**src/rtl/grant_sink.sv**
```systemverilog
// Terminates the arbiter's 4-phase req/ack handshake, encodes the one-hot select
// into a requester index and queues it in a small FIFO for a valid/ready consumer.
module grant_sink #(
  parameter int input_size  = 8,
  parameter int DEPTH       = 4,
  parameter int SYNC_STAGES = 2
) (
  input  logic                          clk,
  input  logic                          rst_n,
  input  logic                          req_in,
  input  logic [input_size-1:0]         sel_in,
  output logic                          ack_in,
  output logic                          grant_valid,
  input  logic                          grant_ready,
  output logic [$clog2(input_size)-1:0] grant_idx,
  output logic [$clog2(DEPTH):0]        fill,
  output logic [15:0]                   grant_count,
  output logic                          sel_err
);

  localparam int IW = $clog2(input_size);
  localparam int AW = $clog2(DEPTH);

  typedef enum logic {IDLE, ACK} state_t;

  state_t               state, state_next;
  logic [SYNC_STAGES-1:0] sync_q;
  logic                 req_s;
  logic                 sel_onehot;
  logic [IW-1:0]        sel_idx;
  logic                 push, pop, bad_sel, full, empty, ack_next;
  logic [AW:0]          wr_ptr, rd_ptr;
  logic [IW-1:0]        mem [DEPTH];

  // req_in is asynchronous; sel_in is only looked at once req_s is high.
  always_ff @(posedge clk or negedge rst_n) begin
    if (!rst_n) sync_q <= '0;
    else        sync_q <= {sync_q[SYNC_STAGES-2:0], req_in};
  end

  assign req_s      = sync_q[SYNC_STAGES-1];
  assign sel_onehot = (sel_in != '0) && ((sel_in & (sel_in - input_size'(1))) == '0);

  always_comb begin
    sel_idx = '0;
    for (int k = 0; k < input_size; k++)
      if (sel_in[k]) sel_idx = sel_idx | IW'(k);
  end

  always_ff @(posedge clk or negedge rst_n) begin
    if (!rst_n) begin
      state  <= IDLE;
      ack_in <= 1'b0;
    end else begin
      state  <= state_next;
      ack_in <= ack_next;
    end
  end

  // A bad select is still acknowledged so the arbiter can never deadlock on it.
  always_comb begin
    state_next = state;
    case (state)
      IDLE: if (req_s && (!sel_onehot || !full)) state_next = ACK;
      ACK:  if (!req_s) state_next = IDLE;
      default: state_next = IDLE;
    endcase
  end

  always_comb begin
    push     = (state == IDLE) && req_s && sel_onehot && !full;
    bad_sel  = (state == IDLE) && req_s && !sel_onehot;
    ack_next = (state_next == ACK);
  end

  // Pointer MSB separates full from empty; a same-cycle pop never frees room for a push.
  assign empty = (wr_ptr == rd_ptr);
  assign full  = (wr_ptr[AW] != rd_ptr[AW]) && (wr_ptr[AW-1:0] == rd_ptr[AW-1:0]);
  assign pop   = !empty && grant_ready;

  always_ff @(posedge clk or negedge rst_n) begin
    if (!rst_n) begin
      wr_ptr      <= '0;
      rd_ptr      <= '0;
      grant_count <= '0;
      sel_err     <= 1'b0;
      for (int i = 0; i < DEPTH; i++) mem[i] <= '0;
    end else begin
      if (push) begin
        mem[wr_ptr[AW-1:0]] <= sel_idx;
        wr_ptr              <= wr_ptr + (AW+1)'(1);
        grant_count         <= grant_count + 16'd1;
      end
      if (pop)     rd_ptr  <= rd_ptr + (AW+1)'(1);
      if (bad_sel) sel_err <= 1'b1;
    end
  end

  assign grant_valid = !empty;
  assign grant_idx   = mem[rd_ptr[AW-1:0]];
  assign fill        = wr_ptr - rd_ptr;

endmodule

```
**config.mk**
```make
export PLATFORM = asap7
export DESIGN_NAME = grant_sink
export DESIGN_NICKNAME = d
export VERILOG_FILES = /design/src/rtl/grant_sink.sv
export SDC_FILE = /design/constraint.sdc
export NUM_CORES = 1
export LEC_CHECK = 0
export ABC_AREA = 1
export BUFFER_PORTS_ARGS = -buffer_cell BUFx2_ASAP7_75t_R
export CAP_MARGIN = 20
export CORE_MARGIN = 1
export CORE_UTILIZATION = 40
export CORNER = BC
export CTS_CLUSTER_SIZE = 28
export DETAILED_ROUTE_END_ITERATION = 7
export PLACE_DENSITY = 0.66
export SLEW_MARGIN = 5
export SYNTH_ARGS = -nofsm -noshare
export SYNTH_HDL_FRONTEND = slang
export SYNTH_SLANG_ARGS = --single-unit
```
**constraint.sdc**
```tcl
# times in ps, capacitances in fF
create_clock -name clk -period 534 [get_ports clk]
set_input_delay 80.1 -clock clk [delete_from_list [all_inputs] [get_ports clk]]
set_output_delay 80.1 -clock clk [all_outputs]
set_load 5 [all_outputs]
```
Yosys cells after proc, flatten, opt, wreduce, memory -nomap -nowiden. Index checks and enable logic that the tools add are counted.

Input bits: 12. Word-level logic and storage cells: 56. Memory bits (read-only): 0. Flip-flop bits (word level): 38. Memory bits (writable): 0. Bits in latches: 0. Memories kept: 0.

Add/sub/neg operators: 5. Bitwise gates (word level): 4. $lt $le $gt $ge: 3. Div/mod/pow operators: 0. Eq/ne operators: 3. Multipliers: 0. Shifts and indexed selects: 0. Reduce and logical (&&, ||, !) cells: 15. Muxes and demuxes: 16.

Operator list (number): $mux 3 (7); $add 16x1->16 const B (1); $bwmux 12 (1); $logic_and 1x1->1 (9); $and 8x8->8 (1); $logic_not 8->1 (1); $reduce_bool 8->1 (1); $sub 8x1->8 const B (1); $add 3x1->3 const B (2); $bmux 3 s2 (1); $demux 3 s2 (1); $ge 3x3->1 const B (2); $not 2->3 (2); $mux 2 (2); $eq 3x3->1 (1); $logic_not 1->1 (3); $lt 3x1->1 const B (1); $mux 1 (3); $sub 3x3->3 (1); $eq 2x2->1 (1); $pmux 1 s2 (1); $logic_or 1x1->1 (1); $ne 1x1->1 (1); $not 1->1 (1).

Depth between registers and ports, before layout. Gate-level depths: netlist of run 1.

Depth in word-level cells: 9. Depth in mapped cells: 10. Mapped depth without buffers: 8.

Worst setup path before layout of run 1. Ideal clock, no wire load.

Path kind: input -> register. Start: input port sel_in[6]. End: register mem[0] (netlist name). Setup time: 15.0 ps. Setup slack: 300.0 ps. Data arrival time: 219.0 ps. Cell stages on the path: 9. Cells stage by stage: NOR2x1 -> AND2x2 -> NOR2x1 -> OAI21x1 -> NOR2x1 -> NAND2x2 -> BUFx4f -> OAI21x1 -> NAND2x1.

Cells in the longest elaborated chain, start to end: 6.

Ends and longest elaborated chain: start, declared (line 11) `input logic [input_size-1:0] sel_in,`; $sub 8x1->8 (line 42) `assign sel_onehot = (sel_in != '0) && ((sel_in & (sel_in - input_size'(1))) == '0);`; $and 8x8->8 (line 42); $logic_not 8->1 (line 42); $logic_and 1x1->1 * (line 42); $logic_and 1x1->1 * (2 in a row) (line 71) `push = (state == IDLE) && req_s && sel_onehot && !full;`; end signal, assigned by index (line 90) `mem[wr_ptr[AW-1:0]] <= sel_idx;`; end, declared (line 33) `logic [IW-1:0] mem [DEPTH];`.

Every way passes the cells marked *; elsewhere a longest branch is shown, timed or not. A chain may end at the register's enable or synchronous reset.

Worst setup path after layout of run 1.
Start: register rd_ptr[0]. End: output port fill[2].

Cells in the longest elaborated chain, start to end: 1.

Ends and longest elaborated chain: start, declared (line 32) `logic [AW:0] wr_ptr, rd_ptr;`; start signal, assigned (line 94) `if (pop) rd_ptr <= rd_ptr + (AW+1)'(1);`; $sub 3x3->3 (line 101) `assign fill = wr_ptr - rd_ptr;`; end, declared (line 16) `output logic [$clog2(DEPTH):0] fill,`.

No other way between the ends.

==> results list, run 1 <==
* Placed wire-length estimate after detailed placement: 476 microns
- Combinational family with the most area after synthesis: simple AND/OR/NAND/NOR gates
* Maximum fanout along the worst path: 8
* Post-route clock period utilization: 57.9%
- Footprint of the multi-input gates: 20.3 sq um
- Fraction of synthesized cell area in xor and xnor cells: 7.13%
- The first global-routing pass estimated 1.02 mm of wire.
* Pre-antenna DRT Iters: 3
* Count of final max-slew check failures: 0
- In the routed layout, each cell is associated on average with a via count of 5.72.
* Fill cell count: 502
* Sequential fraction of the synthesis area: 37.7%
- Number of distinct library cell variants in the gate-level netlist after synthesis: 26
- Global routing used 5.60% of the available tracks across all layers.
* Die width: 11.8 microns
* Setup Fix Bufs, Post-CTS: 0
- The die covers 139 sq um.
- CTS tree: built
* Total of flip-flops plus latches after synthesis: 38
* Critical path class: reg2out
* Per-instance average area after synthesis: 0.140 sq um
- Setup repair after global routing left no endpoint under its margin.
- The analysis attributes to net switching a power of 0.158 mW.
* Vias in the first global route: 2316
- After routing the design area is 44.1 sq um.
- The routed design could run at a clock period as short as 309 ps.
* Worst voltage drop across the vdd grid: 2.12 mV
- In the detailed route, the total length drawn on M3 is 306 microns.
* Pin count of the biggest net entering global routing: 39
- In this run, post-CTS repair resized a total of 0 instances.
- 0 antenna diodes ended up in the layout.
- The synthesized netlist devotes 16.9% of its cell area to compound gates.
* Y dimension of the die: 11.8 microns
* CP max-delay cell: DFFASRHQNx1_ASAP7_75t_R
* Reported leakage power: 23.1 nW
- For this run, the number of Yosys warnings is 1.
- STA classifies the critical path startpoint as a flop.
* Switching power share of the total: 44.3%
- After detailed routing, the M4 layer carries 42 microns of wire.
- The H-tree was split into 2 levels.
- Of the total synthesized cell area, the portion taken by AND, OR, NAND and NOR gates is 28.6%.
* Fmax: 3240 MHz
* M2 wire length: 237 microns
- In this run the standard cell core region covers 91.9 sq um.
* Type of element capturing the critical path: output port
* Residual DRC: 0
- Max cap viols: 0
* Worst Path Arrival: 229 ps
- Count of antenna-violating nets left after detailed routing: 0
* Worst min-delay path category: reg2reg
- Of the total power, registers draw 34.0%.
- CTS sink cnt: 38
- IO Count: 37
- In this run the power density over the cells is 8090 mW/mm^2.
- TritonCTS created 5 clock buffers.
* Gate count of the mapped netlist: 274
- After the last flow step, the layout net total stands at 358.
* Layout Area Growth over Synthesis: 15.3%
- Internal power consumption: 0.199 mW
- Walking the worst path, the cells encountered are INVx1 -> NAND2x1 -> FAx1 -> XOR2x2 -> BUFx2.
- For this run the aggregate overflow at the end of global routing stands at 0.
- Number of violations reported at the end of detailed-routing iteration 0: 34
- Fraction of final layout cells sized beyond drive strength 1: 23.7%
- After layout, the design draws a total of 0.356 mW.
- Total Neg Setup Slack: 0 ps
- The tree is rooted in a BUFx2_ASAP7_75t_R.
- For this block, the via count after detailed routing is 2379.
* Worst-Margin Slew: 169 ps
* Worst path max stage delay: 70 ps
- Routed Wire Length: 605 microns
- Routed WL per cell: 1.45 microns
- STA puts the critical path data required time at 454 ps.
* Clock Path Buffers: 2
- Clock insertion delay at the later pin of the skew report: 40 ps
- Normalized max-slew margin: 47.2%
* Weighted congestion reported at the end of routability-driven placement: 0.547
* Worst Clk Skew: 4.23 ps
- Hold_buf cts: 0
- Worst-path clk slew: 27 ps
- Combinational cells account for 47.0% of the total power.
* Cell area after placement: 43.3 sq um
- Result of the run: completed
- Adder-cell area share of the yosys netlist: 0.534%
- The synthesized netlist occupies a cell area of 38.2 sq um.
* Number of setup violations in the final report: 0
- After floorplanning, the core was divided into 35 placement rows.
* Clock network power share: 19.0%
* Number of I/O port buffers: 36
- The hold violation count in the final report came to 0.
* Starting utilization of the core area: 41.6%
* Area occupied by registers: 14.4 sq um
[final cells by class]
cell class / count / share of cell area (%)
inverters: 51 / 5.09
multi-input cells: 175 / 46.1
tie cells: 38 / 3.77
repair buffers: 36 / 5.95
flip-flops and latches: 38 / 32.7
well taps: 70 / 4.63
clock inverters: 1 / 0.232
clock buffers: 7 / 1.52
[layer usage]
metal  part of all wire [%]  GRT usage, %  vias up
M2                       39          11.8     1312
M6                        0             0        0
M4                      6.9          2.10       25
M5                      3.1          1.45        0
M1                        -             -      955
M3                       51          11.9       87
M7                        0             0        -
[through the flow]
step / util, % / std cells / hold WS (ps) / setup WS (ps)
6_report: 48.0 / 416 / 31.6 / 225
5_1_grt: 48.0 / 416 / 33.5 / 216
4_1_cts: 48.0 / 416 / 31.8 / 224
3_5_place_dp: 47.1 / 408 / 31.4 / 244
3_3_place_gp: 47.1 / 408 / 31.1 / 247
2_1_floorplan: - / 311 / 30.8 / 300
[cell usage in the layout (no fill, tap or decap), types with 3 or more instances in the layout]
cell,n
OA21x2_ASAP7_75t_R,8
NOR3x1_ASAP7_75t_R,7
AO221x1_ASAP7_75t_R,3
INVx1_ASAP7_75t_R,50
AND2x2_ASAP7_75t_R,6
DFFASRHQNx1_ASAP7_75t_R,38
TIEHIx1_ASAP7_75t_R,38
BUFx2_ASAP7_75t_R,42
NOR2x1_ASAP7_75t_R,19
NAND2x1_ASAP7_75t_R,40
OAI21x1_ASAP7_75t_R,37
NAND3x1_ASAP7_75t_R,15
AND3x1_ASAP7_75t_R,7
XOR2x2_ASAP7_75t_R,15
NOR2x2_ASAP7_75t_R,3
AOI21x1_ASAP7_75t_R,6
[path summary, 6_finish.rpt]
kind                                 from              to  slack, ps  cells after the start
worst max-delay path            rd_ptr[0]         fill[2]        225                      5
worst min-delay path            sync_q[0]       sync_q[1]         32                      1
worst max register to register  rd_ptr[1]  grant_count[0]        251                      6
worst min register to register  sync_q[0]       sync_q[1]         32                      1
max in group asynchronous           rst_n           state        448                      1
min in group asynchronous           rst_n          mem[4]         57                      1
[cells by family after synthesis]
family,count (synthesis)
and+or+nand+nor,101
buffers and inverters,60
AOI/OAI and AO/OA,56
DFF,38
xor gates and xnor gates,17
adders and majority gates,1
other,1
[critical path, delay by kind of cell (launching register included)]
family,cells,cell delay (ps)
flip-flops,1,70
XOR/XNOR,1,32
buffers and inverters,2,50
adder cells (fa/ha/maj),1,23
AND/OR/NAND/NOR,1,13
[flip-flops by register name, summed over array words and instances (netlist names)]
name         cells
grant_count     16
rd_ptr           3
state            1
sel_err          1
sync_q           2
mem             12
wr_ptr           3
[power by group through the flow]
| stage | registers [mW] | clock network (mW) | logic, mW |
|---|---|---|---|
| after floorplan | 0.113 | 0 | 0.156 |
| after global placement | 0.123 | 0 | 0.167 |
| final | 0.121 | 0.0678 | 0.167 |
| after CTS | 0.121 | 0.0690 | 0.169 |
| after global routing | 0.123 | 0.0710 | 0.175 |
| after detailed placement | 0.124 | 0 | 0.168 |
[synthesized netlist by cell type (all sizes together)]
master	n	area [sq um]
NAND3	15	2.41
TIEHI	1	0.0437
OR4	1	0.102
AOI21	6	0.700
AND2	6	0.525
DFFASRHQN	38	14.4
FA	1	0.204
NOR2	22	2.10
AO21	2	0.175
NOR3	8	1.41
NAND2	42	3.79
OAI21	37	4.32
INV	51	2.25
XOR2	15	2.41
AO221	3	0.437
AND3	7	0.612
XNOR2	2	0.321
BUF	9	1.22
OA21	8	0.816
Note: power is estimated with default switching activity, not from simulation.
==> run 2, diff against run 1 <==
Settings changed: PLACE_DENSITY 0.66 to 0.68.
Clock period 534 ps to 260 ps, I/O delays scaled along.
==> run 2 against run 1 <==
  * Worst setup slack worse by 210 ps
  * Final area rose by 2.4%
  * Sequential power up 90%
  * Sequential share of layout area is 0.77 points lower
  * Clock-buffer cell count stayed put
==> results list, run 2 (synthesis gave the netlist of run 1 again) <==
- For this run the aggregate overflow at the end of global routing stands at 0.
- WP data required: 221 ps
- Normalized max-slew margin: 59.6%
* Fmax: 4080 MHz
* IO Count: 37
- After detailed routing, the average wire length per cell comes to 1.46 microns.
- After layout, the minimum clock period comes to 245 ps.
- Vias: 2447
- The hold violation count in the final report came to 0.
- The detail route stage leaves a number of antenna-violating nets equal to 0.
- In this run the critical register-to-register path is launched from wr_ptr[1].
* Sequential share of power: 30.2%
- In this run the number of H-tree levels came out at 2.
- 0 antenna diodes ended up in the layout.
- Worst voltage drop across the vdd grid: 5.62 mV
- The register with the most flip-flops in the layout has 16 of them.
- The largest registers in the layout are grant_count x16, mem x12.
- Count of placed standard cells in the final layout, fillers left out: 426
- Setup repair after global routing left no endpoint under its margin.
- For this design the static power due to leakage is 24.4 nW.
* Pre-antenna DRT Iters: 4
- Of all nets on the critical path, the largest fanout is 7.
- Source of the critical timing path: rd_ptr[0]
- CTS sink cnt: 38
- Setup total negative slack on the finished layout was measured at 0 ps.
* Critical path class: reg2out
- Worst setup path endpoint: fill[2]
- Clock network power share: 20.9%
* R2R setup slack: 37 ps
- Starting utilization of the core area: 41.6%
- Combinational logic is responsible for 48.9% of the overall power.
- Max cap viols: 0
- Design area: 45.1 sq um
* Number of violations reported at the end of detailed-routing iteration 0: 70
- Pin count of the biggest net entering global routing: 39
- The min-delay analysis places its worst path in the category in2reg.
- Setup Fix Bufs, Post-CTS: 0
* Worst Path Arrival: 206 ps
- In the layout the commonest cells are INVx1_ASAP7_75t_R (49), BUFx2_ASAP7_75t_R (42), NAND2x1_ASAP7_75t_R (40), DFFASRHQNx1_ASAP7_75t_R (38), TIEHIx1_ASAP7_75t_R (38).
* Total clock buffers created by CTS: 5
- Leaving out fill and tap cells, the most frequent cell in the layout is INVx1_ASAP7_75t_R.
- After clock tree synthesis, the clock-pin slew on the worst setup and hold paths is 28 ps.
- The count of buffers added on input and output ports is 36.
- Type of element capturing the critical path: output port
* CTS tree: built
- In the final design database the tool counted 368 nets.
- The worst register-to-register path ends at grant_count[15].
* Post-route clock period utilization: 94.4%
- Fraction of final layout cells sized beyond drive strength 1: 26.1%
* Placed cell count: 417
* Root buffer cell: BUFx2_ASAP7_75t_R
- The congestion estimate from routability-driven global placement came to 0.549.
- Reported net switching power: 0.324 mW
- Die width: 11.8 microns
* Internal power consumption: 0.436 mW
* Worst Clk Skew: 3.98 ps
- After detailed routing, the number of vias per cell comes to 5.74.
- Area of the die: 139 sq um
- After detailed routing, the total wire length is 623 microns.
- For the worst flop-to-flop path, the logic depth is 9.
* Number of setup violations in the final report: 0
- Layout Area Growth over Synthesis: 18.0%
- Startpoint kind of the worst setup timing path: flop
- For this run, design rule violations remaining after detail routing come to 0.
* Global-route wire length before repair: 1.06 mm
- Count of final max-slew check failures: 0
- Vias in the first global route: 2395
- Clock latency on the worst-skew pair, taken at its later pin, is 40 ps.
- The run finished with clean final reports.
- At the pin with the least slew margin, the transition time is 129 ps.
- GRT Resource Usage Total: 5.86%
* Cell area after placement: 44.1 sq um
* Std-Cell Rows: 35
* Placeable core area: 91.9 sq um
- Clock Path Buffers: 2
- The die is 11.8 microns tall.
- P per Cell Area: 16800 mW/mm^2
- The register with the most flip-flops in the final layout is grant_count.
- Switching power share of the total: 42.6%
- Placed wire-length estimate after detailed placement: 498 microns
[run 2: critical path, cell delays in order, from the launching register on]
cell,delay (ps)
DFFASRHQNx1_ASAP7_75t_R,48
BUFx3_ASAP7_75t_R,23
INVx2_ASAP7_75t_R,13
NAND2x1_ASAP7_75t_R,10
FAx1_ASAP7_75t_R,21
XOR2x2_ASAP7_75t_R,31
BUFx2_ASAP7_75t_R,19
[run 2: power groups by stage]
| stage | clock network [mW] | registers [mW] | logic, mW |
|---|---|---|---|
| 2_1_floorplan | 0 | 0.231 | 0.321 |
| 5_1_grt | 0.166 | 0.232 | 0.389 |
| 6_report | 0.159 | 0.230 | 0.372 |
| 4_1_cts | 0.160 | 0.230 | 0.374 |
| 3_5_place_dp | 0 | 0.236 | 0.373 |
| 3_3_place_gp | 0 | 0.235 | 0.371 |
[run 2: what timing repair did]
item	4_1_cts	5_1_grt
endpoints found under the setup margin	0	1
hold buffers	1	0
gates resized for setup	0	1
hold endpoints to repair	1	0
[run 2: cell type report]
type                    count  area (sq um)
multi-input cells         175          20.3
tie cells                  38          1.66
inverters                  51          2.26
flip-flops and latches     38          14.4
well taps                  70          2.04
clock buffers               7         0.831
fillers                   511          46.7
repair buffers             46          3.54
clock inverters             1        0.0729
[run 2: worst min-delay path by stage]
stage          startpoint  cells past startpoint  slack, ps        endpoint
3_3_place_gp    sync_q[0]                      1         31       sync_q[1]
3_5_place_dp    sync_q[0]                      1         32       sync_q[1]
5_1_grt            req_in                      2          4       sync_q[0]
4_1_cts            req_in                      2          6       sync_q[0]
2_1_floorplan       rst_n                      0         22  grant_count[0]
6_report           req_in                      2          6       sync_q[0]
[run 2: layer usage]
metal | GRT usage [%] | vias up | wire (microns) | share of wire [%]
M5 | 1.60 | 0 | 22 | 3.5
M6 | 0 | 0 | 0 | 0
M1 | - | 976 | - | -
M3 | 11.7 | 91 | 309 | 50
M7 | 0 | - | 0 | 0
M4 | 2.08 | 25 | 46 | 7.4
M2 | 13.3 | 1355 | 245 | 39
[run 2: per-stage QoR]
| step | worst slack (ps) | power, mW | hold slack (ps) | utilization, % |
|---|---|---|---|---|
| after global routing | 4.56 | 0.787 | 3.75 | 49.1 |
| after global placement | 32.1 | 0.606 | 30.9 | 48.1 |
| final | 14.6 | 0.760 | 6.14 | 49.1 |
| after floorplan | 43.0 | 0.552 | 22.1 | - |
| after detailed placement | 28.9 | 0.608 | 31.6 | 48.1 |
| after CTS | 4.10 | 0.764 | 5.73 | 49.1 |
==> run 3, diff against run 2 <==
Settings changed: ABC_AREA 1 to not set, PLACE_DENSITY 0.68 to 0.69.
==> run 3 against run 2 <==
  * Core utilization rose by 2.3 points
  * Highest routed layer unchanged
  * Flip-flop and latch count did not move
  * Largest cell class is now flip-flops and latches
  * Wire length fell by 17%
  * Critical endpoint is now grant_count[8]
==> results list, run 3 <==
- The flow ran to the end, and the final reports show no timing, DRC or antenna violations.
- Y dimension of the die: 10.7 microns
* Leftover overflow at the end of global routing: 0
* Count of final max-slew check failures: 0
- Summed over all instances, the cell type with the most area after synthesis is DFFASRHQNx1_ASAP7_75t_R.
- Number of violations reported at the end of detailed-routing iteration 0: 60
- Design area: 37.2 sq um
- Leading cell types in the layout, fill and taps excluded: BUFx2_ASAP7_75t_R (43), DFFASRHQNx1_ASAP7_75t_R (38), TIEHIx1_ASAP7_75t_R (38), INVx1_ASAP7_75t_R (33)
* CP max-delay cell: DFFASRHQNx1_ASAP7_75t_R
- For this run, the post-layout net count is 293.
- Layout Area Growth over Synthesis: 23.2%
- Worst Slack Setup Final: 14.1 ps
- After layout, the worst path uses 94.6% of the clock period.
* Weighted congestion reported at the end of routability-driven placement: 0.539
- In this run the remaining antenna-violating nets after routing total 0.
- Type of element capturing the critical path: flop
* Gate count of the mapped netlist: 198
- Worst path max stage delay: 55 ps
- Number of distinct library cell variants in the gate-level netlist after synthesis: 29
- Commonest cells post-synth: DFFASRHQNx1_ASAP7_75t_R (38), INVx1_ASAP7_75t_R (33), OR4x1_ASAP7_75t_R (14), XNOR2x2_ASAP7_75t_R (14), OR3x1_ASAP7_75t_R (10)
- Residual DRC: 0
* Fraction of registers with async set or reset after synthesis: 100%
- The most critical setup path has its endpoint at grant_count[8].
- Sequential fraction of the synthesis area: 47.7%
- Root buffer cell: BUFx2_ASAP7_75t_R
- Sorting the synthesized cells by area gives the leading types as DFFASRHQNx1_ASAP7_75t_R (48%), XNOR2x2_ASAP7_75t_R (7.4%), INVx1_ASAP7_75t_R (4.8%), OR4x1_ASAP7_75t_R (4.7%), OAI21x1_ASAP7_75t_R (3.5%).
* GRT Resource Usage Total: 6.02%
- Starting utilization of the core area: 41.7%
- Entering global routing, the biggest net connects 39 pins.
- The number of clock buffers added by TritonCTS is 5.
* ANT cells: 0
- In this run the mean area of a mapped cell was 0.152 sq um.
- Summing all flip-flop and latch instances after layout gives 14.4 sq um.
- Cell area after placement: 36.3 sq um
- At the worst endpoint, the arrival time is 272 ps.
* Max cap viols: 0
- Most used flip-flop cell after synthesis: DFFASRHQNx1_ASAP7_75t_R
* Number of flip-flops under the largest register name: 16
* Vias: 1974
- The number of cells on the worst reg-to-reg path is 6.
* Reg-to-Reg Start: rd_ptr[0]
- Including well taps, the total number of placed cells is 334.
- Once layout is complete, the utilization of the core stands at 51.4%.
- Time the final worst path needs with I/O delays and setup: 246 ps
- After clock tree synthesis, the repair step resized 0 gates.
- Biggest register: grant_count
- Routed WL per cell: 1.50 microns
- Reported leakage power: 20.1 nW
- Worst voltage drop across the vdd grid: 3.94 mV
* Most common cell in the netlist: DFFASRHQNx1_ASAP7_75t_R
* Placed wire-length estimate after detailed placement: 403 microns
- After filler insertion, the fill cell instance count of the layout stands at 390.
- Global-route wire length before repair: 862 microns
- In this run the cell area of the synthesized design comes to 30.2 sq um.
- Setup Fix Bufs, Post-CTS: 0
- Vias in the first global route: 1918
- Normalized max-slew margin: 62.0%
- The finished layout holds 343 standard cells, fillers aside.
- The first detailed-routing pass took 2 iterations.
- In this run the worst setup path begins at rd_ptr[0].
- The total area inside the core boundary comes to 72.3 sq um.
- Top cell type's share of synthesized area: 47.7%
- The library cell used most frequently in the layout, excluding fill and tap cells, is BUFx2_ASAP7_75t_R.
- Critical path class: reg2reg
- CP dominant cell by count: XNOR2x2_ASAP7_75t_R
- Startpoint kind of the worst setup timing path: flop
- Die width: 10.7 microns
* Worst slack after detailed placement: 7.62 ps
* # H-tree levels: 2
* Clock Path Buffers: 2
* Total of flip-flops plus latches after synthesis: 38
- Worst Clk Skew: 3.63 ps
- The hold violation count in the final report was 0.
- In this run the core area contains 31 standard-cell rows.
* Fraction of final layout cells sized beyond drive strength 1: 33.1%
* IO Count: 37
- Setup repair after global routing left no endpoint under its margin.
- Maximum fanout along the worst path: 20
- WP data required: 286 ps
- Area of the die: 114 sq um
* Worst-Margin Slew: 122 ps
- Buffers placed on the I/O ports in this run total 36.
- Clock insertion delay at the later pin of the skew report: 39 ps
- In this run the critical register-to-register path is captured at grant_count[8].
- The critical path goes through XNOR2x2 -> AND3x1 -> OR4x1 -> OR2x2 -> OR3x1 -> XNOR2x2.
* Hold_buf cts: 1
- R2R setup slack: 14 ps
- Number of setup violations in the final report: 0
* Via density per instance: 5.76
* Footprint of the multi-input gates: 13.8 sq um
- Worst min-delay path category: in2reg
- Clock-pin slew was measured on the worst setup and hold paths at 26 ps.
- The largest registers in the layout are grant_count x16, mem x12.
* Total Neg Setup Slack: 0 ps
- TritonCTS built the clock tree.
- The routed design has 516 microns of wire.
* P per Cell Area: 17400 mW/mm^2
- Synthesis warning total: 1
- Static timing analysis puts the maximum clock frequency at 4070 MHz.
- CTS sink cnt: 38
run 3: changes by cell type in the layout (fill, tap and decap cells not counted), sizes merged, moves of 14 or more:
cell / before / now
NAND2: 42 / 9
OAI21: 37 / 9
INV: 52 / 33
NOR2: 22 / 4
XNOR2: 2 / 20
NAND3: 15 / 1
run 3: how the worst min path moves through the flow:
| stage | from | cells past startpoint | endpoint | slack [ps] |
|---|---|---|---|---|
| detailed placement | sync_q[0] | 1 | sync_q[1] | 31 |
| CTS | req_in | 2 | sync_q[0] | 7 |
| global placement | sync_q[0] | 1 | sync_q[1] | 31 |
| global route | req_in | 2 | sync_q[0] | 6 |
| floorplan | rst_n | 0 | grant_count[0] | 22 |
| finish | req_in | 2 | sync_q[0] | 8 |
run 3: report_power, final:
part | switching (mW) | internal [mW] | total, mW
Sequential | 0.0163 | 0.192 | 0.208
Combinational | 0.159 | 0.132 | 0.291
Clock | 0.0720 | 0.0740 | 0.146
Total | 0.247 | 0.398 | 0.645
run 3: final cells by class:
cell class	count	share of cell area, %
Clock buffer	8	2.27
Inverter	33	3.88
Multi-Input combinational cell	121	37.1
Sequential cell	38	38.7
Tap cell	62	4.86
Tie cell	38	4.47
Timing Repair Buffer	43	8.67
run 3: layer usage:
metal,track usage (%),vias up,wire length (microns)
M2,13.5,1083,208
M7,0,-,0
M4,2.34,23,41
M3,11.3,98,243
M6,0,0,0
M1,-,770,-
M5,2.48,0,22
run 3: critical path: cells and delay by family, from the launching register on:
family / cells / cell delay, ps
and+or+nand+nor: 4 / 115
DFF: 1 / 55
xor gates and xnor gates: 2 / 54
run 3: cell families after synthesis:
kind of cell | share of synthesized area (%)
AOI/OAI and AO/OA | 12.2
xor gates and xnor gates | 12.5
adders and majority gates | 0.676
buffers and inverters | 6.43
DFF | 47.7
other | 0.145
and+or+nand+nor | 20.3
run 3: stage by stage:
step           hold slack [ps]  total power [mW]
2_1_floorplan             22.1             0.444
3_3_place_gp              31.2             0.506
3_5_place_dp              31.4             0.507
4_1_cts                   6.69             0.650
5_1_grt                   6.08             0.667
6_report                  8.05             0.645
